**config.mk**
```make
export PLATFORM = asap7
export DESIGN_NAME = morse_symbol_decoder
export DESIGN_NICKNAME = d
export VERILOG_FILES = /design/src/rtl/morse_pkg.sv /design/src/rtl/morse_lut.sv /design/src/rtl/morse_symbol_decoder.sv
export SDC_FILE = /design/constraint.sdc
export NUM_CORES = 1
export LEC_CHECK = 0
export BUFFER_PORTS_ARGS = -buffer_cell BUFx2_ASAP7_75t_R
export CORE_ASPECT_RATIO = 2
export CORE_MARGIN = 1.5
export CORE_UTILIZATION = 61
export CORNER = BC
export DETAILED_ROUTE_END_ITERATION = 8
export GPL_ROUTABILITY_DRIVEN = 0
export PLACE_DENSITY = 0.86
export SLEW_MARGIN = 20
export SYNTH_ARGS = -nofsm -noshare
export SYNTH_HDL_FRONTEND = slang
export SYNTH_HIERARCHICAL = 1
export SYNTH_MINIMUM_KEEP_SIZE = 0
export SYNTH_SLANG_ARGS = --single-unit
```
**constraint.sdc**
```tcl
# times in ps, capacitances in fF
create_clock -name clk -period 300 [get_ports clk]
set_input_delay 75 -clock clk [delete_from_list [all_inputs] [get_ports clk]]
set_output_delay 75 -clock clk [all_outputs]
set_load 2 [all_outputs]
```
**src/rtl/morse_pkg.sv**
```systemverilog
// Shared symbol codes, FSM state encoding and ASCII constants for the Morse
// symbol decoder and its pattern lookup table.
package morse_pkg;

  localparam logic [1:0] SYM_NONE = 2'b00;
  localparam logic [1:0] SYM_DOT  = 2'b01;
  localparam logic [1:0] SYM_DASH = 2'b10;
  localparam logic [1:0] SYM_GAP  = 2'b11;

  typedef enum logic [1:0] {
    S_IDLE       = 2'd0,
    S_COLLECT    = 2'd1,
    S_AFTER_CHAR = 2'd2,
    S_OVERFLOW   = 2'd3
  } state_t;

  localparam logic [7:0] ASCII_SPACE = 8'h20;
  localparam logic [7:0] ASCII_QMARK = 8'h3F;

endpackage

```
**src/rtl/morse_lut.sv**
```systemverilog
// Combinational International Morse lookup: element i of the pattern sits at
// pat[i] (dash=1, dot=0); unmapped (len,pat) pairs report hit=0.
module morse_lut (
  input  logic [2:0] len,
  input  logic [4:0] pat,
  output logic [7:0] ascii,
  output logic       hit
);
  import morse_pkg::*;

  always_comb begin
    ascii = ASCII_QMARK;
    hit   = 1'b1;
    unique case (len)
      3'd1: case (pat)
        5'd0: ascii = "E";  5'd1: ascii = "T";
        default: hit = 1'b0;
      endcase
      3'd2: case (pat)
        5'd0: ascii = "I";  5'd2: ascii = "A";
        5'd1: ascii = "N";  5'd3: ascii = "M";
        default: hit = 1'b0;
      endcase
      3'd3: case (pat)
        5'd0: ascii = "S";  5'd4: ascii = "U";
        5'd2: ascii = "R";  5'd6: ascii = "W";
        5'd1: ascii = "D";  5'd5: ascii = "K";
        5'd3: ascii = "G";  5'd7: ascii = "O";
        default: hit = 1'b0;
      endcase
      3'd4: case (pat)
        5'd0:  ascii = "H";  5'd8:  ascii = "V";
        5'd4:  ascii = "F";  5'd2:  ascii = "L";
        5'd6:  ascii = "P";  5'd14: ascii = "J";
        5'd1:  ascii = "B";  5'd9:  ascii = "X";
        5'd5:  ascii = "C";  5'd13: ascii = "Y";
        5'd3:  ascii = "Z";  5'd11: ascii = "Q";
        default: hit = 1'b0;
      endcase
      3'd5: case (pat)
        5'd31: ascii = "0";  5'd30: ascii = "1";
        5'd28: ascii = "2";  5'd24: ascii = "3";
        5'd16: ascii = "4";  5'd0:  ascii = "5";
        5'd1:  ascii = "6";  5'd3:  ascii = "7";
        5'd7:  ascii = "8";  5'd15: ascii = "9";
        default: hit = 1'b0;
      endcase
      default: hit = 1'b0;
    endcase
    if (!hit) ascii = ASCII_QMARK;
  end

endmodule

```
**src/rtl/morse_symbol_decoder.sv**
```systemverilog
// Collects dot/dash symbols until a gap, translates the pattern to ASCII and
// offers it on a single-entry valid/ready output register.
module morse_symbol_decoder #(
  parameter int         MAX_LEN    = 5,
  parameter logic [7:0] ERR_CHAR   = 8'h3F,
  parameter logic [7:0] SPACE_CHAR = 8'h20
) (
  input  logic       clk,
  input  logic       reset,
  input  logic [1:0] sym_in,
  output logic [7:0] char_data,
  output logic       char_valid,
  input  logic       char_ready,
  output logic       busy,
  output logic       overrun
);
  import morse_pkg::*;

  state_t     state_q, state_d;
  logic [2:0] count_q, count_d;
  logic [4:0] pat_q, pat_d;
  logic [7:0] data_q;
  logic       valid_q, busy_q, overrun_q;

  logic       emit;
  logic [7:0] emit_char;
  logic [7:0] lut_ascii;
  logic       lut_hit;
  logic       elem;

  morse_lut u_lut (
    .len   (count_q),
    .pat   (pat_q),
    .ascii (lut_ascii),
    .hit   (lut_hit)
  );

  assign elem = (sym_in == SYM_DASH);

  always_comb begin
    state_d   = state_q;
    count_d   = count_q;
    pat_d     = pat_q;
    emit      = 1'b0;
    emit_char = ERR_CHAR;
    unique case (sym_in)
      SYM_DOT, SYM_DASH: begin
        unique case (state_q)
          S_IDLE, S_AFTER_CHAR: begin
            pat_d    = {4'b0, elem};
            count_d  = 3'd1;
            state_d  = S_COLLECT;
          end
          S_COLLECT: begin
            if (count_q < 3'(MAX_LEN)) begin
              pat_d[count_q] = elem;
              count_d        = count_q + 3'd1;
            end else begin
              state_d = S_OVERFLOW;
            end
          end
          default: ;
        endcase
      end
      SYM_GAP: begin
        unique case (state_q)
          S_COLLECT, S_OVERFLOW: begin
            emit      = 1'b1;
            emit_char = (state_q == S_COLLECT && lut_hit) ? lut_ascii : ERR_CHAR;
            count_d   = 3'd0;
            pat_d     = 5'd0;
            state_d   = S_AFTER_CHAR;
          end
          S_AFTER_CHAR: begin
            emit      = 1'b1;
            emit_char = SPACE_CHAR;
            state_d   = S_IDLE;
          end
          default: ;
        endcase
      end
      default: ;
    endcase
  end

  // Stage boundary: state, pattern buffer and single-entry output register
  always_ff @(posedge clk) begin
    if (reset) begin
      state_q   <= S_IDLE;
      count_q   <= 3'd0;
      pat_q     <= 5'd0;
      busy_q    <= 1'b0;
      valid_q   <= 1'b0;
      data_q    <= 8'h00;
      overrun_q <= 1'b0;
    end else begin
      state_q <= state_d;
      count_q <= count_d;
      pat_q   <= pat_d;
      busy_q  <= (state_d == S_COLLECT) || (state_d == S_OVERFLOW);
      // A handshake on the same edge frees the slot for the new character.
      if (emit && (!valid_q || char_ready)) begin
        valid_q <= 1'b1;
        data_q  <= emit_char;
      end else begin
        if (emit) overrun_q <= 1'b1;
        if (valid_q && char_ready) valid_q <= 1'b0;
      end
    end
  end

  assign char_data  = data_q;
  assign char_valid = valid_q;
  assign busy       = busy_q;
  assign overrun    = overrun_q;

endmodule

```
# Word-level counts from Yosys, hierarchy flattened

Index checks and enable logic that the tools add are counted.

Order comparisons: 3
Add/sub/neg operators: 1
Reduce and logical (&&, ||, !) cells: 22
Muxes and demuxes: 35
Bitwise gates (word level): 1
Eq/ne operators: 34

Operators by type and width:

| operator                                                               | number |
|---|---|
| 7-bit one-hot mux with 12 select lines                                 | 1 |
| 7-bit one-hot mux with 8 select lines                                  | 1 |
| 4-bit one-hot mux with 10 select lines                                 | 1 |
| 8-bit one-hot mux with 5 select lines                                  | 1 |
| 5-bit by 4-bit equality test with 1-bit output (second input constant) | 6 |
| 7-bit one-hot mux with 4 select lines                                  | 1 |
| 5-bit equality test (second input constant)                            | 5 |
| 8-bit two-way mux                                                      | 3 |
| 5-bit by 3-bit equality test with 1-bit output (second input constant) | 4 |
| 5-bit one-hot mux with 2 select lines                                  | 2 |
| 8-bit one-hot mux with 2 select lines                                  | 1 |
| 7-bit one-hot mux with 2 select lines                                  | 1 |
| 2-bit one-hot mux with 2 select lines                                  | 3 |
| 3-bit one-hot mux with 2 select lines                                  | 2 |
| 12-bit OR reduction                                                    | 1 |
| 2-bit equality test (second input constant)                            | 5 |
| 5-bit by 2-bit equality test with 1-bit output (second input constant) | 2 |
| 1-bit two-way mux                                                      | 10 |
| 5-bit two-way mux                                                      | 2 |
| 10-bit OR reduction                                                    | 1 |
| 2-bit OR reduction                                                     | 4 |
| 8-bit OR reduction                                                     | 1 |
| 2-bit by 1-bit equality test with 1-bit output (second input constant) | 3 |
| 3-bit by 2-bit equality test with 1-bit output (second input constant) | 2 |
| 26 further kinds                                                       | 33 |

Word-level logic and storage cells: 103
Register bits after elaboration: 21
Output and inout port bits: 11
Input port bits: 5

# Logic depth before layout (Yosys ltp)

Gate-level depths: netlist of the first run.

Word-level depth: 8
Gate-level depth with buffers: 12
Mapped depth without buffers: 10

# Cells and area by module

Netlist of the first run, hierarchy kept.

Modules (own cells, without submodules):

| module               | area an instance (µm²) | times used | cells each | sequential area each (µm²) |
|---|---|---|---|---|
| morse_symbol_decoder | 17.656                 | 1          | 141        | 5.832 |
| morse_lut            | 11.504                 | 1          | 118        | 0.000 |

# Worst setup path before layout of the first run

No wires, ideal clock.

Path type: reg2reg
Start point: register count_q[2]
End point: register data_q[0] (netlist: char_data[0])
Clock period less this slack: 259.4 ps
Path buffers: 2
Required time: 284.9 ps
Stages on the path, launching flop included: 13
Setup time: 15.1 ps
Setup slack: 40.6 ps
Arrival: 244.4 ps
Cell sequence: DFFHQNx1 BUFx6f INVx1 BUFx3 INVx1 AND2x2 OA211x2 AO21x1 OR2x2 INVx1 OR3x1 OA21x2 OA21x2

Longest elaborated chain between the ends: 6
Elaborated cells on any way between the ends: 12

Ends and longest elaborated chain:

| item                                                          | line                                        | source |
|---|---|---|
| start: declaration                                            | morse_symbol_decoder.sv:20                  | `logic [2:0] count_q, count_d;` |
| start signal: assignment                                      | morse_symbol_decoder.sv:98                  | `count_q <= count_d;` |
| 3-bit equality test, or another cell as far along             | morse_lut.sv:14                             | `unique case (len)` |
| 1-bit one-hot mux with 5 select lines *                       | morse_lut.sv:14                             |  |
| named net lut_hit                                             | morse_symbol_decoder.sv:28                  | `logic lut_hit;` |
| 8-bit two-way mux / 1-bit logical AND (equally long branches) | morse_lut.sv:50, morse_symbol_decoder.sv:69 |  |
| 8-bit two-way mux *                                           | morse_symbol_decoder.sv:69                  | `emit_char = (state_q == S_COLLECT && lut_hit) ? lut_ascii : ERR_CHAR;` |
| 8-bit one-hot mux with 2 select lines *                       | morse_symbol_decoder.sv:66                  | `unique case (state_q)` |
| 8-bit two-way mux *                                           | morse_symbol_decoder.sv:46                  | `unique case (sym_in)` |
| end signal: assignment                                        | morse_symbol_decoder.sv:104                 | `data_q <= emit_char;` |
| end: declaration                                              | morse_symbol_decoder.sv:22                  | `logic [7:0] data_q;` |

Mark *: on every way through the listed nets, which the timed path passes. The rest lies on a longest branch.
A chain may end at the register's enable or synchronous reset.

# Worst setup path in the final report of the first run

Start point: register pat_q[2]
End point: register data_q[3] (netlist: char_data[3])

Longest elaborated chain between the ends: 8
Elaborated cells on any way between the ends: 41

Ends and longest elaborated chain:

| item                                                                         | line                                        | source |
|---|---|---|
| start: declaration                                                           | morse_symbol_decoder.sv:21                  | `logic [4:0] pat_q, pat_d;` |
| start signal: assignment                                                     | morse_symbol_decoder.sv:99                  | `pat_q <= pat_d;` |
| 5-bit by 4-bit equality test with 1-bit output, or another cell as far along | morse_lut.sv:31                             | `3'd4: case (pat)` |
| 12-bit OR reduction (no line), or another cell as far along                  | --                                          |  |
| 1-bit two-way mux, on equally long branches                                  | --                                          |  |
| 1-bit one-hot mux with 5 select lines *                                      | morse_lut.sv:14                             |  |
| named net lut_hit                                                            | morse_symbol_decoder.sv:28                  |  |
| 8-bit two-way mux / 1-bit logical AND (equally long branches)                | morse_lut.sv:50, morse_symbol_decoder.sv:69 |  |
| 8-bit two-way mux *                                                          | morse_symbol_decoder.sv:69                  |  |
| 8-bit one-hot mux with 2 select lines *                                      | morse_symbol_decoder.sv:66                  |  |
| 8-bit two-way mux *                                                          | morse_symbol_decoder.sv:46                  |  |

Marks and branches as above.

==> results.py, run 1 <==
metrics = {
    "drt": {
        "wire_per_inst_um": 1.82,
        "wl_um": 612,
        "vias_per_cell": 6.99,
        "ant_nets": 0,
        "drt_iter0_markers": 109,
        "drc": 0,
        "first_pass_iters": 4,
        "dr_total_vias": 2347,
    },
    "setup_path": {
        "critPathArrivalTime_ps": 301,
        "worst-setup-path-type": "register to register",
        "worstPathRequired_ps": 337,
        "critPathMaxFanout": 13,
        "endpoint_kind": "register",
        "cp-start-kind": "register",
    },
    "synthesis": {
        "synth_cells": 259,
        "synth.ff_latch_count": 20,
        "ys_types": 36,
        "yosysTopAreaCell": "DFFHQNx1",
        "yosys_most_used_dff": "DFFHQNx1",
        "synth_most_common_cell": "INVx1",
        "ys_warn_count": 33,
        "postSynthAreaPerCell_um2": 0.113,
        "syn_area_um2": 29.2,
        "synth_top_area_share": 0.200,
        "syn-num-nets": 264,
        "async_reset_ff_frac": 0,
        "yosysSeqAreaShare": 0.200,
        "synth.area.top_cells": "DFFHQNx1 20%, OA21x2 7.7%, AND3x1 6.0%",
        "synthTopCellsByCount": "34 x INVx1, 22 x OA21x2, 20 x AND3x1, 20 x DFFHQNx1, 16 x AO21x1",
    },
    "floorplan": {
        "die_h_um": 12.8,
        "io_pins": 16,
        "initial_utilization": 0.635,
        "die_area_um2": 101,
        "die_x_um": 7.89,
        "rows": 35,
        "core_area_um2": 45.9,
    },
    "global_routing": {
        "grt_pass1_wl_um": 960,
        "grt.total_usage": 0.0737,
        "gr-total-overflow": 0,
        "grt_pass1_vias": 2133,
        "grt_max_degree": 19,
    },
    "placement": {
        "post-place-ws_ps": 39.9,
        "place_inst": 332,
        "portBuffers": 15,
        "dpl.hpwl_um": 497,
    },
    "clock_tree": {
        "cts_resized": 0,
        "root_buffer": "BUFx2",
        "clock_sinks": 20,
        "cts_hold_buf": 0,
        "cts.reportedPaths.clkPinSlew_ps": 28,
        "htree_levels": 1,
        "clk_path_buf_depth": 2,
        "cts_tree": "done",
        "numCtsBuffers": 3,
        "clock_latency_ps": 37,
        "cts_setup_buffers": 0,
    },
    "sta": {
        "setup_tns_ps": 0,
        "drv_slew": 0,
        "relSlewSlack": 0.772,
        "fin_worst_skew_ps": 3.23,
        "rsz0062_at_grt": "false",
        "hold_violations": 0,
        "fmax_ghz": 3.80,
        "fin_crit_sh": 0.878,
        "tightest_slew_ps": 73.1,
        "setup_viol": 0,
        "setup_slack_ps": 36.5,
        "post-route-min-period_ps": 263,
    },
    "power_and_ir_drop": {
        "power.total_mw": 0.235,
        "leakage_nw": 21.1,
        "pwr-share-seq": 0.460,
        "p_sw_frac": 0.342,
        "power.density_mw_per_mm2": 7540,
        "vdd_ir_drop_max_uv": 2760,
        "switchingPower_mw": 0.0806,
        "pwr-share-clk": 0.218,
        "combPwrFrac": 0.323,
        "p_int_mw": 0.155,
    },
    "final_layout": {
        "final_nets": 272,
        "n_antenna_cell": 0,
        "ff_latch_area_um2": 5.83,
        "multi_input_area_um2": 19.6,
        "drive_gt1_frac": 0.353,
        "fill_cells": 277,
        "finalNonFillerCells": 336,
        "syn_to_final_growth_pct": 7.10,
        "utilization": 0.680,
    },
    "hold_path": {
        "hp-class": "register to register",
    },
    "run_status": {
        "outcome": "completed",
    },
    "job": {
        "drv_cap": 0,
    },
}
layout make-up:
cell class,count,share of cell area
multi-input combinational,182,0.627
sequential,20,0.187
tap,70,0.0654
timing repair buffer,25,0.0630
inverter,34,0.0476
clock buffer,3,0.00700
clock inverter,1,0.00233
tie,1,0.00140
critical path, cell delays in order, from the launching register on:
cell,delay [ps]
DFFHQNx1,43
INVx1,36
INVx1,30
AO21x1,28
NAND2x1,9
AND4x1,25
OR2x2,17
INVx1,6
OR3x1,31
OA21x2,22
OA21x2,16
worst paths after layout:
kind | start | to | slack, ps | depth (start not counted)
worst min-delay path | pat_q[3] | pat_q[3] | 36 | 1
worst max register to register | pat_q[2] | char_data[3] | 37 | 10
worst max-delay path | pat_q[2] | char_data[3] | 37 | 10
worst min register to register | pat_q[3] | pat_q[3] | 36 | 1
power by group through the flow:
stage	Combinational (mW)	Clock, mW	Sequential, mW
2_1_floorplan	0.0707	0	0.110
3_3_place_gp	0.0746	0	0.112
3_5_place_dp	0.0753	0	0.112
4_1_cts	0.0753	0.0513	0.108
5_1_grt	0.0783	0.0545	0.108
6_report	0.0760	0.0512	0.108
state kept, by name, indices dropped and copies added (netlist names):
signal      flops
pat_q           5
state_q         1
busy            1
char_data       8
overrun         1
char_valid      1
count_q         3
layout by cell type (no fill, tap or decap), types with 5 or more instances in the layout:
master    instances
OR4x1             6
OA21x2           22
OR3x1            13
INVx1            34
NOR2x1           15
NAND2x1          12
DFFHQNx1         20
AND3x1           20
AO21x1           16
OR2x2             7
AND4x1            7
AND2x2            8
AOI21x1           5
BUFx2            18
AOI211x1          7
BUFx3            10
OAI21x1           7
OA211x2          10
per-stage QoR:
stage	instance area [µm²]	hold WS (ps)
after global placement	30.9	34.9
after global routing	31.2	38.4
after floorplan	29.2	34.0
final	31.2	35.9
after CTS	31.2	36.3
after detailed placement	30.9	35.4
cells by family (layout without fill, tap and decap cells):
logic type | count (synthesis) | count (layout) | share of synthesized area
flops | 20 | 20 | 0.200
compound gates | 79 | 79 | 0.326
simple gates | 97 | 97 | 0.312
xor+xnor | 6 | 6 | 0.0330
other cells | 1 | 1 | 0.00150
buf+inv | 56 | 63 | 0.128
per-layer routing:
metal,global-route usage,wire [µm],up-vias
M1,-,-,921
M2,0.120,173,1265
M3,0.186,376,131
M4,0.0127,33,30
M5,0.0285,28,0
M6,0,0,0
M7,0,0,-
No activity file was read; power rests on OpenSTA's default activity.
==> run 2: changes to the inputs <==
==> constraint.sdc (replaced) <==
# times in ps, capacitances in fF
create_clock -name clk -period 300 [get_ports clk]
set_input_delay 60 -clock clk [delete_from_list [all_inputs] [get_ports clk]]
set_output_delay 60 -clock clk [all_outputs]
set_load 2 [all_outputs]
==> results.py, run 2 (same netlist as run 1, synthesis figures left out) <==
metrics = {
    "final_layout": {
        "drive_gt1_frac": 0.353,
        "final_common_cell": "INVx1",
        "final_nets": 272,
        "final_cell_mix": "34 x INVx1, 22 x OA21x2, 20 x AND3x1, 20 x DFFHQNx1, 18 x BUFx2",
        "syn_to_final_growth_pct": 7.10,
        "stdcell_area_um2": 31.2,
        "largest_reg_flops": 8,
        "n_antenna_cell": 0,
        "fill_cells": 269,
    },
    "clock_tree": {
        "clock_sinks": 20,
        "clock_latency_ps": 36,
        "cts_hold_buf": 0,
        "htree_levels": 1,
        "clk_path_buf_depth": 2,
        "numCtsBuffers": 3,
        "cts_resized": 0,
        "cts.reportedPaths.clkPinSlew_ps": 29,
        "cts_tree": "done",
        "root_buffer": "BUFx2",
        "cts_setup_buffers": 0,
    },
    "sta": {
        "fin_worst_skew_ps": 2.82,
        "setup_viol": 0,
        "hold_violations": 0,
        "setup_tns_ps": 0,
        "fin_crit_sh": 0.878,
        "tightest_slew_ps": 72.7,
        "setup_slack_ps": 36.5,
        "rsz0062_at_grt": "false",
        "post-route-min-period_ps": 263,
        "relSlewSlack": 0.773,
        "drv_slew": 0,
        "fmax_ghz": 3.80,
    },
    "run_status": {
        "outcome": "completed",
    },
    "placement": {
        "portBuffers": 15,
        "post-place-ws_ps": 38.0,
        "dpl.hpwl_um": 490,
        "placed_area_um2": 30.9,
    },
    "floorplan": {
        "die_h_um": 12.8,
        "die_x_um": 7.89,
        "core_area_um2": 45.9,
        "io_pins": 16,
        "rows": 35,
        "initial_utilization": 0.635,
        "die_area_um2": 101,
    },
    "hold_path": {
        "hp-class": "register to register",
        "whs_endpoint": "pat_q[3]",
        "min-delay-start": "pat_q[3]",
        "holdPathStages": 1,
    },
    "setup_path": {
        "critPathMaxFanout": 10,
        "r2r-end": "char_data[1]",
        "cp-start-kind": "register",
        "critPathLaunch": "pat_q[1]",
        "r2r.worst_path.cells": 10,
        "r2r-start": "pat_q[1]",
        "r2r_slack_ps": 37,
        "critPathArrivalTime_ps": 292,
        "worstPathRequired_ps": 329,
        "endpoint_kind": "register",
        "worst-setup-path-type": "register to register",
    },
    "drt": {
        "wire_per_inst_um": 1.79,
        "drc": 0,
        "drt_iter0_markers": 104,
        "wl_m3_um": 381,
        "m4_length_um": 26,
        "ant_nets": 0,
        "drt-m2-wl_um": 172,
        "first_pass_iters": 4,
        "dr_total_vias": 2309,
        "vias_per_cell": 6.87,
        "wl_um": 600,
    },
    "power_and_ir_drop": {
        "vdd_ir_drop_max_uv": 3900,
        "leakage_nw": 21.0,
        "power.density_mw_per_mm2": 7560,
    },
    "global_routing": {
        "grt_max_degree": 19,
        "grt_pass1_vias": 2176,
        "gr-total-overflow": 0,
        "grt_pass1_wl_um": 978,
        "grt.total_usage": 0.0744,
    },
    "job": {
        "drv_cap": 0,
    },
}
## run 2: final cells by class
type | instances | area (µm²) | area share
clock buffer | 3 | 0.219 | 0.00700
tap | 70 | 2.04 | 0.0654
inverter | 34 | 1.49 | 0.0476
multi-input combinational | 182 | 19.6 | 0.627
sequential | 20 | 5.83 | 0.187
tie | 1 | 0.0437 | 0.00140
clock inverter | 1 | 0.0729 | 0.00233
timing repair buffer | 25 | 1.97 | 0.0630
## run 2: metal layers
layer  track usage  share of wire  vias up
M7               0              0        -
M5          0.0217          0.032        0
M3           0.193           0.64      124
M1               -              -      921
M4          0.0110          0.043       26
M2           0.123           0.29     1238
M6               0              0        0
## run 2: where the power goes
group	internal (mW)	switching [mW]
Clock	0.0156	0.0358
Combinational	0.0352	0.0411
Sequential	0.104	0.00370
Total	0.155	0.0807
## run 2: worst max-delay path, cell delays in order (launching register included)
cell and delay, ps:
DFFHQNx1 43, INVx1 33, XOR2x2 41, AO31x2 23
OAI22x1 11, AO21x1 20, OR2x2 19, INVx1 6
OR3x1 22, OA21x2 20, OA21x2 15
## run 2: through the flow
step                      power (mW)  hold WS (ps)  utilization  cells
after global routing           0.241          37.1        0.680    336
final                          0.236          35.9        0.680    336
after CTS                      0.235          36.1        0.680    336
after floorplan                0.181          34.0            -    259
after detailed placement       0.188          35.2        0.674    332
after global placement         0.187          35.0        0.674    332
## run 2: how the worst max path moves through the flow
stage	to	slack, ps
floorplan	char_data[0]	41
CTS	char_data[1]	39
detailed placement	char_data[3]	38
global placement	char_data[2]	41
finish	char_data[1]	37
global route	char_data[4]	29
